===== config.mk =====
export PLATFORM = asap7
export DESIGN_NAME = stack_sequencer
export DESIGN_NICKNAME = d
export VERILOG_FILES = /design/src/rtl/stack_sequencer_pkg.sv /design/src/rtl/stack_sequencer_depth_counter.sv /design/src/rtl/stack_sequencer.sv
export SDC_FILE = /design/constraint.sdc
export NUM_CORES = 1
export LEC_CHECK = 0
export ABC_AREA = 1
export BUFFER_PORTS_ARGS = -buffer_cell BUFx2_ASAP7_75t_R
export CORE_MARGIN = 1
export CORE_UTILIZATION = 60
export CORNER = TC
export DETAILED_ROUTE_END_ITERATION = 10
export PLACE_DENSITY = 0.91
export SLEW_MARGIN = 20
export SYNTH_ARGS = -nofsm -noshare
export SYNTH_HDL_FRONTEND = slang
export SYNTH_HIERARCHICAL = 1
export SYNTH_MINIMUM_KEEP_SIZE = 0
export SYNTH_SLANG_ARGS = --single-unit

===== constraint.sdc =====
# times in ps, capacitances in fF
create_clock -name clk -period 670 [get_ports clk]
set_input_delay 67 -clock clk [delete_from_list [all_inputs] [get_ports clk]]
set_output_delay 67 -clock clk [all_outputs]
set_load 2 [all_outputs]

===== src/rtl/stack_sequencer_pkg.sv =====
// Shared definitions for the stack sequencer and the PC mux: state encoding,
// pc_src codes, default interrupt vector, and the Moore output decode.
package stack_sequencer_pkg;

  localparam logic [15:0] VECTOR_ADDR_DEF = 16'h0000;

  typedef enum logic [1:0] {
    PC_HOLD = 2'b00,
    PC_VEC  = 2'b01,
    PC_MEM  = 2'b10,
    PC_CALL = 2'b11
  } pc_src_e;

  typedef enum logic [2:0] {
    IDLE,
    INT_PC,
    INT_CCR,
    INT_VEC,
    CALL_PUSH,
    RET_POP,
    RTI_CCR,
    RTI_PC
  } state_e;

  typedef struct packed {
    logic    push;
    logic    pop;
    logic    push_pc;
    logic    push_ccr;
    logic    stall;
    pc_src_e pc_src;
    logic    pc_write;
    logic    ccr_write;
    logic    int_ack;
  } ctrl_t;

  function automatic ctrl_t state_ctrl(input state_e s);
    ctrl_t c;
    c       = '0;
    c.stall = (s != IDLE);
    case (s)
      INT_PC:    begin c.push = 1'b1; c.push_pc = 1'b1; c.int_ack = 1'b1; end
      INT_CCR:   begin c.push = 1'b1; c.push_ccr = 1'b1; end
      INT_VEC:   begin c.pc_src = PC_VEC; c.pc_write = 1'b1; end
      CALL_PUSH: begin c.push = 1'b1; c.push_pc = 1'b1; c.pc_src = PC_CALL; c.pc_write = 1'b1; end
      RET_POP:   begin c.pop = 1'b1; c.pc_src = PC_MEM; c.pc_write = 1'b1; end
      RTI_CCR:   begin c.pop = 1'b1; c.ccr_write = 1'b1; end
      RTI_PC:    begin c.pop = 1'b1; c.pc_src = PC_MEM; c.pc_write = 1'b1; end
      default:   ;
    endcase
    return c;
  endfunction

endpackage


===== src/rtl/stack_sequencer_depth_counter.sv =====
// Outstanding stack-frame counter: saturates at 0 and MAX_DEPTH and reports
// whether one (call) or two (interrupt) more pushes still fit.
module stack_depth_counter #(
  parameter int MAX_DEPTH = 16,
  localparam int DW = $clog2(MAX_DEPTH + 1)
) (
  input  logic          clk_i,
  input  logic          rst_i,
  input  logic          inc_i,
  input  logic          dec_i,
  output logic [DW-1:0] depth_o,
  output logic          call_room_o,
  output logic          int_room_o
);

  localparam logic [DW-1:0] DMAX = DW'(MAX_DEPTH);

  logic [DW-1:0] depth_q, depth_d;

  always_comb begin
    depth_d = depth_q;
    if (inc_i && !dec_i && depth_q != DMAX)
      depth_d = depth_q + DW'(1);
    else if (dec_i && !inc_i && depth_q != '0)
      depth_d = depth_q - DW'(1);
  end

  always_ff @(posedge clk_i) begin
    if (rst_i) depth_q <= '0;
    else       depth_q <= depth_d;
  end

  assign depth_o     = depth_q;
  assign call_room_o = (32'(depth_q) + 32'd1) <= 32'(MAX_DEPTH);
  assign int_room_o  = (32'(depth_q) + 32'd2) <= 32'(MAX_DEPTH);

endmodule


===== src/rtl/stack_sequencer.sv =====
// Memory-stage stack sequencer for CALL/RET/RTI and interrupt entry; all
// outputs are registered and decoded from the state being entered.
module stack_sequencer
  import stack_sequencer_pkg::*;
#(
  parameter logic [15:0] VECTOR_ADDR = VECTOR_ADDR_DEF,
  parameter int          MAX_DEPTH   = 16
) (
  input  logic       clk,
  input  logic       rst,
  input  logic       int_req,
  input  logic       call_req,
  input  logic       ret_req,
  input  logic       rti_req,
  output logic       push,
  output logic       pop,
  output logic       pushPc,
  output logic       pushCCR,
  output logic       stall,
  output logic [1:0] pc_src,
  output logic       pc_write,
  output logic       ccr_write,
  output logic       int_ack,
  output logic       overflow
);

  localparam int DW = $clog2(MAX_DEPTH + 1);

  state_e        state_q, state_d;
  ctrl_t         ctrl_q, ctrl_d;
  logic          ovf_q, ovf_d;
  logic          pending_q, pending_d;
  logic          refused_q, refused_d;
  logic          int_prev_q;
  logic          int_want;
  logic          call_room, int_room;
  logic [DW-1:0] depth;

  stack_depth_counter #(.MAX_DEPTH(MAX_DEPTH)) u_depth (
    .clk_i      (clk),
    .rst_i      (rst),
    .inc_i      (ctrl_q.push),
    .dec_i      (ctrl_q.pop),
    .depth_o    (depth),
    .call_room_o(call_room),
    .int_room_o (int_room)
  );

  assign int_want = int_req | pending_q;

  always_comb begin
    state_d   = state_q;
    ovf_d     = 1'b0;
    refused_d = refused_q;
    pending_d = pending_q | (int_req & ~int_prev_q);
    case (state_q)
      IDLE: begin
        if (int_want && int_room) begin
          state_d = INT_PC;
        end else begin
          // A refused interrupt stays pending but must not block RET/RTI,
          // otherwise the stack could never drain; overflow fires once per refusal.
          if (int_want) begin
            pending_d = 1'b1;
            ovf_d     = ~refused_q;
            refused_d = 1'b1;
          end
          if (rti_req)       state_d = RTI_CCR;
          else if (ret_req)  state_d = RET_POP;
          else if (call_req) begin
            if (call_room) state_d = CALL_PUSH;
            else           ovf_d   = 1'b1;
          end
        end
      end
      INT_PC:  state_d = INT_CCR;
      INT_CCR: state_d = INT_VEC;
      RTI_CCR: state_d = RTI_PC;
      default: state_d = IDLE;
    endcase
    if (state_d == INT_PC) begin
      pending_d = 1'b0;
      refused_d = 1'b0;
    end
    ctrl_d = state_ctrl(state_d);
  end

  always_ff @(posedge clk) begin
    if (rst) begin
      state_q    <= IDLE;
      ctrl_q     <= '0;
      ovf_q      <= 1'b0;
      pending_q  <= 1'b0;
      refused_q  <= 1'b0;
      int_prev_q <= 1'b0;
    end else begin
      state_q    <= state_d;
      ctrl_q     <= ctrl_d;
      ovf_q      <= ovf_d;
      pending_q  <= pending_d;
      refused_q  <= refused_d;
      int_prev_q <= int_req;
    end
  end

  assign push      = ctrl_q.push;
  assign pop       = ctrl_q.pop;
  assign pushPc    = ctrl_q.push_pc;
  assign pushCCR   = ctrl_q.push_ccr;
  assign stall     = ctrl_q.stall;
  assign pc_src    = ctrl_q.pc_src;
  assign pc_write  = ctrl_q.pc_write;
  assign ccr_write = ctrl_q.ccr_write;
  assign int_ack   = ctrl_q.int_ack;
  assign overflow  = ovf_q;

endmodule


Yosys cells after proc, flatten, opt, wreduce, memory -nomap -nowiden

Cells that the tools add are included.

Add/sub/neg operators: 4
Multipliers: 0
Div/mod/pow operators: 0
$lt $le $gt $ge: 2
Equality and inequality tests: 11
Shifts and indexed selects: 0
Mux-type cells: 23
Bitwise logic cells: 7
Reduce and logical (&&, ||, !) cells: 18

Operators with widths:

| operator              | count |
|---|---|
| $le A32 B5 Y1 const B | 2 |
| $eq A3 B3 Y1 const B  | 5 |
| $mux W3               | 5 |
| $mux W1               | 14 |
| $pmux W3 S4           | 1 |
| $mux W5               | 2 |
| $eq A3 B2 Y1 const B  | 3 |
| $pmux W3 S3           | 1 |
| $reduce_or A3 Y1      | 3 |
| $add A5 B1 Y6 const B | 1 |
| $add A5 B2 Y6 const B | 1 |
| $eq A3 B1 Y1 const B  | 2 |
| $reduce_or A2 Y1      | 3 |
| $add A5 B1 Y5 const B | 1 |
| $logic_and A1 B1 Y1   | 5 |
| $ne A5 B5 Y1 const B  | 1 |
| $reduce_bool A5 Y1    | 1 |
| $sub A5 B1 Y5 const B | 1 |
| $not A1 Y1            | 4 |
| $logic_not A3 Y1      | 1 |
| $reduce_and A3 Y1     | 1 |
| $reduce_bool A3 Y1    | 1 |
| $logic_not A1 Y1      | 2 |
| $or A1 B1 Y1          | 2 |
| other kinds (2)       | 2 |

Flip-flop bits (word level): 22
Latch bits: 0
RAM bits: 0
ROM bits: 0
Output and inout port bits: 11
Logic and storage cells: 80
Memories kept: 0

Longest topological paths before layout

Gate-level depths: netlist of the first run.

Depth in word-level cells: 11
Mapped depth: 11
Gate-level depth less buffers: 11

By module

The synthesis of the first run kept the hierarchy.

Modules (own cells, without submodules):

| module              | times used | cells an instance | area each (um^2) |
|---|---|---|---|
| stack_sequencer     | 1          | 91                | 11.504 |
| stack_depth_counter | 1          | 68                | 7.684 |

Worst setup path before layout of the first run

OpenSTA, ideal clock, no wires.

Kind: reg2reg
Start: reg u_depth.depth_q[0] (netlist: u_depth/depth_o[0])
End: reg pending_q
Data arrival time: 253.3 ps
Data required time: 649.7 ps
Slack: 396.5 ps
Stages on the path, launching flop included: 11
Path buffers: 1
Cell sequence: DFFHQNx1 BUFx4f OR3x1 OA21x2 OAI21x1 NAND2x2 OAI21x1 INVx4 NAND2x2 NAND2x2 NOR2x2

Elaborated cells on any way between the ends: 15
Classes of those cells: add/sub (2); order compare (2); eq/ne (1); mux (8); reduce/logical (2)

RTL lines:

| element                           | RTL line                            | RTL |
|---|---|---|
| start: declaration                | stack_sequencer_depth_counter.sv:18 | `logic [DW-1:0] depth_q, depth_d;` |
| start signal: assignment          | stack_sequencer_depth_counter.sv:30 | `else depth_q <= depth_d;` |
| $add A5 B2 Y6 (*)                 | stack_sequencer_depth_counter.sv:35 | `assign int_room_o = (32'(depth_q) + 32'd2) <= 32'(MAX_DEPTH);` |
| $le A32 B5 Y1 (*)                 | stack_sequencer_depth_counter.sv:35 |  |
| named net int_room                | stack_sequencer.sv:36               | `logic call_room, int_room;` |
| $logic_and A1 B1 Y1 (*)           | stack_sequencer.sv:58               | `if (int_want && int_room) begin` |
| $mux W3                           | stack_sequencer.sv:58               |  |
| $pmux W3 S4                       | stack_sequencer.sv:56               | `case (state_q)` |
| $eq A3 B1 Y1                      | stack_sequencer.sv:81               | `if (state_d == INT_PC) begin` |
| $reduce_or A2 Y1 (no source line) | n/a                                 |  |
| end signal: assignment            | stack_sequencer.sv:100              | `pending_q <= pending_d;` |
| end: declaration                  | stack_sequencer.sv:32               | `logic pending_q, pending_d;` |

Mark *: on every way through the listed nets, which the timed path passes. The rest lies on a longest branch.
A chain may end at the register's enable or synchronous reset.

Final worst setup path of the first run

Start: reg u_depth.depth_q[0] (netlist: u_depth/depth_o[0])
End: reg refused_q

Elaborated cells on any way between the ends: 15
Classes of those cells: add/sub (2); order compare (2); eq/ne (1); mux (6); bitwise (1); reduce/logical (3)

RTL lines:

| element                           | RTL line                            | RTL |
|---|---|---|
| $add A5 B2 Y6 (*)                 | stack_sequencer_depth_counter.sv:35 |  |
| $le A32 B5 Y1 (*)                 | stack_sequencer_depth_counter.sv:35 |  |
| named net int_room                | stack_sequencer.sv:36               |  |
| $logic_and A1 B1 Y1 (*)           | stack_sequencer.sv:58               |  |
| $mux W3                           | stack_sequencer.sv:58               |  |
| $pmux W3 S4                       | stack_sequencer.sv:56               |  |
| $eq A3 B1 Y1                      | stack_sequencer.sv:81               |  |
| $reduce_or A2 Y1 (no source line) | n/a                                 |  |
| end signal: assignment            | stack_sequencer.sv:101              | `refused_q <= refused_d;` |
| end: declaration                  | stack_sequencer.sv:33               | `logic refused_q, refused_d;` |

Marked as above.

==> results of run 1 <==
[synthesized netlist by cell type (all sizes together)]
| master | number |
|---|---|
| BUF | 4 |
| NAND3 | 1 |
| MAJ | 2 |
| NOR2 | 18 |
| XOR2 | 5 |
| OAI21 | 9 |
| AO21 | 7 |
| AOI211 | 1 |
| OR3 | 2 |
| NOR3 | 1 |
| INV | 38 |
| AND3 | 2 |
| DFFHQN | 22 |
| AND4 | 1 |
| OA21 | 5 |
| AOI21 | 14 |
| OA211 | 2 |
| AND2 | 8 |
| NAND2 | 17 |
[worst max-delay path, cell delays in order, from the launching register on]
cell	delay [ps]
DFFHQNx1	82
OR3x1	36
OA21x2	25
OAI21x1	12
NAND2x2	17
OAI21x1	36
INVx4	18
NAND2x2	23
NAND2x2	17
NOR2x2	11
[metrics by stage]
stage | area, um2 | worst slack (ps) | util (%) | hold slack, ps
floorplan | 19.2 | 396 | - | 68.4
global placement | 21.1 | 385 | 69.5 | 70.6
detailed placement | 21.1 | 379 | 69.5 | 70.8
CTS | 21.4 | 378 | 70.5 | 36.5
global route | 21.4 | 366 | 70.5 | 35.2
finish | 21.4 | 377 | 70.5 | 38.5
[per-layer routing]
layer,vias to the layer above,GRT usage (%),wire (um)
M5,0,2.60,9
M6,0,0,0
M2,633,14.1,106
M3,55,12.7,134
M7,-,0,0
M1,517,-,-
M4,10,2.54,26
[cells by family after synthesis]
family,after synthesis,synth area share (%)
xor+xnor,5,4.18
fa+ha+maj,2,1.37
buf+inv,42,12.0
simple gates,50,27.0
compound gates,38,22.0
flops,22,33.4
[area by class of cell]
cell class	instances	area, um2
tap	40	1.17
inverter	38	1.87
fill	152	8.95
sequential	22	6.42
clock inverter	1	0.0729
timing repair buffer	16	1.17
clock buffer	3	0.219
multi-input combinational	95	10.5
[worst max path at each step]
stage | end | slack (ps) | cells after the start
floorplan | pending_q | 396 | 10
global placement | refused_q | 385 | 9
global route | refused_q | 366 | 9
finish | refused_q | 377 | 9
detailed placement | pending_q | 379 | 9
CTS | pending_q | 378 | 9
==> impl_metrics.yaml, run 1 <==
die:
  ios: 17
  floorplan.initialDensity_pct: 63.3
  die_area_um2: 58.6
  core.rowCount: 20
  die_w_um: 7.65
  die-height_um: 7.65
  core_area_um2: 30.3
cells_and_area:
  largest_reg_flops: 5
  n_antenna_cell: 0
  drive_gt1_share_pct: 35.4
  nets: 182
  final_cell_mix: "30 x INVx1, 22 x DFFHQNx1, 19 x BUFx2"
  instances_no_fill: 215
  final_common_cell: "INVx1"
  areaGrowthSynthToFinish_pct: 11.4
logic_synthesis:
  yosysSeqAreaShare_pct: 33.4
  synthCells: 159
  ys_ff_latch: 22
  synth_cell_types: 27
  synth_top_area_share_pct: 33.4
  synth.largest_area_cell: "DFFHQNx1"
  syn_area_per_cell_um2: 0.121
  synth_area_leaders: "DFFHQNx1 33%, AOI21x1 8.5%, INVx1 6.8%, NOR2x1 6.4%, OAI21x1 5.5%"
  ys_warn_count: 33
  synthesis.area_um2: 19.2
  synth_fp_nets: 165
setup_path:
  timing.rr.end: "refused_q"
  crit_path_end_kind: "flip-flop"
  regToRegSetupSlack_ps: 377
  arrival_ps: 330
  crit_path_start_kind: "flip-flop"
  regToRegStartpoint: "u_depth/depth_o[0]"
  required_ps: 707
  worstRegToRegCells: 9
  cp-startpoint: "u_depth/depth_o[0]"
  cp_max_fo: 6
  timing_worst_setup_path_type: "reg -> reg"
timing:
  period_minus_slack_ps: 293
  setup_viol: 0
  fin_worst_skew_ps: 4.70
  clock.fmax_mhz: 3420
  worst_slew_pin_slew_ps: 101
  finalSetupTns_ps: 0
  relSlewSlack_pct: 68.4
  hold_viol: 0
  rsz0062_at_grt: "no"
  final_max_slew_viol_count: 0
  timing.final.crit_share_pct: 43.7
clocking:
  cts-htree-levels: 1
  cts_inserted_buffers: 3
  hold_buffers: 0
  clockBufferDepth: 2
  insertion_delay_ps: 49
  cts_tree: "built"
  cts.sinks: 22
  path_clk_slew_ps: 38
  cts_setup_buffers: 0
  cts_root_buf: "BUFx2"
  post_cts_resized: 0
placement:
  dp_cells: 211
  place.gp.congestion: 0.506
  hpwl_um: 234
  io_buffers: 16
global_route:
  grt.overflow.total: 0
  grt_util_all_layers_pct: 6.53
  grt_pass1_wl_um: 499
  grt_max_degree: 14
  grt_pass1_vias: 1233
worst_hold_path:
  whs_path_depth: 2
  min_to: "int_prev_q"
  hp-start: "int_req"
  hp-class: "in -> reg"
drt:
  drtAntennaViolNets: 0
  first_pass_iters: 3
  wl_um: 276
  detail_route.vias_per_cell: 5.65
  drc_errors: 0
  drt-initial-drc-count: 26
  vias: 1215
  wl_per_cell_um: 1.28
run_status:
  status: "finished clean"
flow_run:
  max_cap_viol_count: 0
Power of run 1 is left out: the tool's default activity adds up to more than one toggle a clock period on the data nets, which glitch-free logic cannot reach.
==> run 2, diff against run 1 <==
--- a/config.mk
+++ b/config.mk
@@ -8,10 +8,10 @@
 export ABC_AREA = 1
 export BUFFER_PORTS_ARGS = -buffer_cell BUFx2_ASAP7_75t_R
 export CORE_MARGIN = 1
-export CORE_UTILIZATION = 60
+export CORE_UTILIZATION = 52
 export CORNER = TC
 export DETAILED_ROUTE_END_ITERATION = 10
-export PLACE_DENSITY = 0.91
+export PLACE_DENSITY = 0.85
 export SLEW_MARGIN = 20
 export SYNTH_ARGS = -nofsm -noshare
 export SYNTH_HDL_FRONTEND = slang
==> constraint.sdc (replaced) <==
# times in ps, capacitances in fF
create_clock -name clk -period 240 [get_ports clk]
set_input_delay 24 -clock clk [delete_from_list [all_inputs] [get_ports clk]]
set_output_delay 24 -clock clk [all_outputs]
set_load 2 [all_outputs]
==> impl_metrics.yaml, run 2 (synthesized netlist as in run 1, its figures left out) <==
cells_and_area:
  n_antenna_cell: 0
  multi_input_area_um2: 10.6
  final-seq-area_um2: 6.42
  instances_no_fill: 246
  drive_gt1_share_pct: 46.0
  final_cell_mix: "29 x INVx1, 25 x BUFx3, 22 x DFFHQNx1"
  stdcell_area_um2: 24.1
  nets: 209
  areaGrowthSynthToFinish_pct: 25.5
  fill_cells: 187
  final_common_cell: "INVx1"
  largest_reg_flops: 5
timing:
  clock.fmax_mhz: 3950
  period_minus_slack_ps: 253
  setup_viol: 11
  hold_viol: 0
  worst_slew_pin_slew_ps: 66.6
  relSlewSlack_pct: 79.2
  rsz0062_at_grt: "yes"
  fin_worst_hold_slack_ps: 4.77
  fin_worst_skew_ps: 4.57
  timing.final.crit_share_pct: 105
  final_max_slew_viol_count: 0
  fin_ws_ps: -13.2
placement:
  io_buffers: 16
  place.gp.congestion: 0.488
  dp_cells: 236
  hpwl_um: 258
  placed_area_um2: 23.0
  pre_cts_ws_ps: -10.2
clocking:
  cts_tree: "built"
  path_clk_slew_ps: 39
  insertion_delay_ps: 49
  cts-htree-levels: 1
  cts.sinks: 22
  cts_inserted_buffers: 3
  cts_root_buf: "BUFx2"
  clockBufferDepth: 2
die:
  floorplan.initialDensity_pct: 53.4
  ios: 17
  die_w_um: 8.07
  die-height_um: 8.07
  core.rowCount: 22
  core_area_um2: 35.9
  die_area_um2: 65.2
setup_path:
  crit_path_start_kind: "flip-flop"
  timing_worst_setup_path_type: "reg -> reg"
  cp-startpoint: "u_depth/depth_o[2]"
  arrival_ps: 290
  regToRegStartpoint: "u_depth/depth_o[2]"
  cp_max_fo: 4
  required_ps: 277
  crit_path_end_kind: "flip-flop"
drt:
  drc_errors: 0
  wl_m3_um: 161
  drt-m2-wl_um: 110
  wl_um: 300
  vias: 1339
  wl_m4_um: 20
  wl_per_cell_um: 1.22
  drt-initial-drc-count: 17
  drtAntennaViolNets: 0
  detail_route.vias_per_cell: 5.44
  first_pass_iters: 4
global_route:
  grt_pass1_vias: 1372
  grt.overflow.total: 0
  grt_max_degree: 14
  grt_pass1_wl_um: 552
  grt_util_all_layers_pct: 6.38
worst_hold_path:
  hp-class: "in -> reg"
  hp-start: "rst"
run_status:
  status: "complete, but fails checks"
  violations: "negative setup slack"
flow_run:
  max_cap_viol_count: 0
run 2: cell types whose count changed in the layout (fill, tap and decap cells not counted):
cell / previous run / this run
BUFx2: 19 / 20
BUFx3: 0 / 25
BUFx6f: 0 / 1
INVx1: 30 / 29
INVx2: 4 / 5
NAND2x1: 10 / 9
NAND2x2: 7 / 8
NOR2x1: 14 / 12
NOR2x2: 4 / 6
run 2: path summary, 6_finish.rpt:
path | endpoint | slack [ps] | cells past startpoint
setup / recovery | pc_src[0] | -13 | 9
hold / removal | pushPc | 5 | 2
setup reg to reg | pc_src[0] | -13 | 9
hold reg to reg | refused_q | 68 | 2
run 2: critical path, stage by stage (launching register included):
cell and delay (ps):
DFFHQNx1 66, OR3x1 33, OA21x2 26, OAI21x1 13
NAND2x2 15, OAI21x1 23, NOR2x2 23, NAND2x2 16
NAND2x1 14, NOR2x1 12
run 2: per-layer routing:
metal	vias up	share of wire, %	track usage, %
M5	0	2.7	2.05
M1	571	-	-
M7	-	0	0
M3	59	54	14.2
M6	0	0	0
M4	12	6.7	1.70
M2	697	37	12.9
run 2: repair_timing:
item / 4_1_cts / 5_1_grt
setup endpoints to repair: 13 / 17
hold endpoints to repair: 1 / 0
pin swaps: 3 / 8
setup buffers: 5 / 0
gates resized for setup: 1 / 3
hold buffers: 1 / 0
run 2: per-stage QoR:
step                setup TNS (ps)  util [%]
floorplan                     -148         -
global placement             -55.9      64.1
detailed placement           -74.6      64.1
CTS                          -56.6      66.7
global route                  -190      67.0
finish                       -79.9      67.0
run 2: area by class of cell:
class	instances	share of cell area [%]
repair buffers	43	14.8
inverters	38	7.81
flip-flops and latches	22	26.6
multi-input cells	95	44.2
clock buffers	3	0.908
clock inverters	1	0.303
well taps	44	5.33
Power of run 2 is left out for the same reason.
==> run 3, diff against run 2 <==
--- a/config.mk
+++ b/config.mk
@@ -11,7 +11,7 @@
 export CORE_UTILIZATION = 52
 export CORNER = TC
 export DETAILED_ROUTE_END_ITERATION = 10
-export PLACE_DENSITY = 0.85
+export PLACE_DENSITY_LB_ADDON = 0.08
 export SLEW_MARGIN = 20
 export SYNTH_ARGS = -nofsm -noshare
 export SYNTH_HDL_FRONTEND = slang
==> impl_metrics.yaml, run 3 (synthesized netlist as in run 1, its figures left out) <==
drt:
  vias: 1298
  drt-m2-wl_um: 124
  drc_errors: 0
  top_layer_used: "M5"
  detail_route.vias_per_cell: 5.26
  first_pass_iters: 2
  wl_per_cell_um: 1.17
  wl_m3_um: 141
  drt-initial-drc-count: 9
  drtAntennaViolNets: 0
  wl_m4_um: 18
  wl_um: 288
clocking:
  path_clk_slew_ps: 36
  cts.sinks: 22
  cts-htree-levels: 1
  insertion_delay_ps: 48
  cts_root_buf: "BUFx2"
  clockBufferDepth: 2
  cts_inserted_buffers: 3
  cts_tree: "built"
cells_and_area:
  n_antenna_cell: 0
  final_common_cell: "INVx1"
  multi_input_area_um2: 10.7
  instances_no_fill: 247
  largest_reg_flops: 5
  drive_gt1_share_pct: 45.8
  areaGrowthSynthToFinish_pct: 26.8
  final_cell_mix: "29 x INVx1, 25 x BUFx3, 22 x DFFHQNx1"
  final-seq-area_um2: 6.42
  fill_cells: 206
  nets: 210
placement:
  place.gp.congestion: 0.476
  dp_cells: 236
  pre_cts_ws_ps: -16.1
  hpwl_um: 248
  io_buffers: 16
global_route:
  grt_util_all_layers_pct: 5.94
  grt.overflow.total: 0
  grt_pass1_vias: 1267
  grt_max_degree: 14
  grt_pass1_wl_um: 512
timing:
  relSlewSlack_pct: 77.3
  worst_slew_pin_slew_ps: 72.8
  period_minus_slack_ps: 253
  fin_ws_ps: -12.8
  clock.fmax_mhz: 3960
  finalSetupTns_ps: -116
  setup_viol: 16
  final_max_slew_viol_count: 0
  rsz0062_at_grt: "yes"
  fin_worst_skew_ps: 4.22
  timing.final.crit_share_pct: 105
  hold_viol: 0
setup_path:
  crit_path_start_kind: "flip-flop"
  regToRegStartpoint: "u_depth/depth_o[0]"
  timing_worst_setup_path_type: "reg -> reg"
  timing.rr.end: "push"
  regToRegSetupSlack_ps: -13
  arrival_ps: 286
  cp_max_fo: 5
  worstRegToRegCells: 8
  crit_path_end_kind: "flip-flop"
  required_ps: 273
die:
  die_area_um2: 65.2
  die_w_um: 8.07
  core_area_um2: 35.9
  core.rowCount: 22
  die-height_um: 8.07
  ios: 17
  floorplan.initialDensity_pct: 53.4
run_status:
  violations: "negative setup slack"
  status: "complete, but fails checks"
worst_hold_path:
  min_to: "push"
  whs_path_depth: 2
  hp-start: "rst"
  hp-class: "in -> reg"
flow_run:
  max_cap_viol_count: 0
run 3: cell count changes in the layout (fill, tap and decap cells not counted), sizes merged:
cell	change
BUF	+2
INV	-1
run 3: worst max path at each step:
| stage | cells past startpoint | start | end | slack [ps] |
|---|---|---|---|---|
| 2_1_floorplan | 10 | u_depth/depth_o[0] | pending_q | -29 |
| 3_3_place_gp | 9 | u_depth/depth_o[2] | pc_src[0] | -16 |
| 3_5_place_dp | 9 | u_depth/depth_o[2] | pc_src[0] | -16 |
| 4_1_cts | 8 | u_depth/depth_o[0] | u_depth/depth_o[3] | -15 |
| 5_1_grt | 8 | u_depth/depth_o[0] | push | -22 |
| 6_report | 8 | u_depth/depth_o[0] | push | -13 |
run 3: worst max-delay path, cell delays in order (launching register included):
cell and delay [ps]:
DFFHQNx1 67, OR3x1 35, OA21x2 26, OAI21x1 12, NAND2x2 15, OAI21x1 23
BUFx3 29, NAND3x1 16, AOI21x1 14
run 3: area by class of cell:
cell class	instances	share of cell area [%]
inverters	38	7.73
clock buffers	4	1.38
multi-input cells	95	44.0
flip-flops and latches	22	26.4
well taps	44	5.27
repair buffers	44	15.3
run 3: timing repair:
action	4_1_cts	5_1_grt
resized for setup	3	2
hold endpoints to repair	1	0
setup buffers	4	2
hold buffers	1	0
pin swaps	7	3
endpoints found under the setup margin	18	18
run 3: per-layer routing:
metal	GRT usage, %	vias up
M1	-	573
M4	2.45	7
M3	12.4	43
M6	0	0
M2	13.1	675
M5	0.727	0
M7	0	-
run 3: through the flow:
stage | hold WS [ps] | cell area, um2 | utilization [%]
3_3_place_gp | 54.8 | 23.2 | 64.4
6_report | 4.54 | 24.3 | 67.7
4_1_cts | 3.86 | 24.0 | 66.9
3_5_place_dp | 55.3 | 23.2 | 64.4
5_1_grt | 3.57 | 24.3 | 67.7
2_1_floorplan | 31.1 | 19.2 | -
Power of run 3 is left out for the same reason.
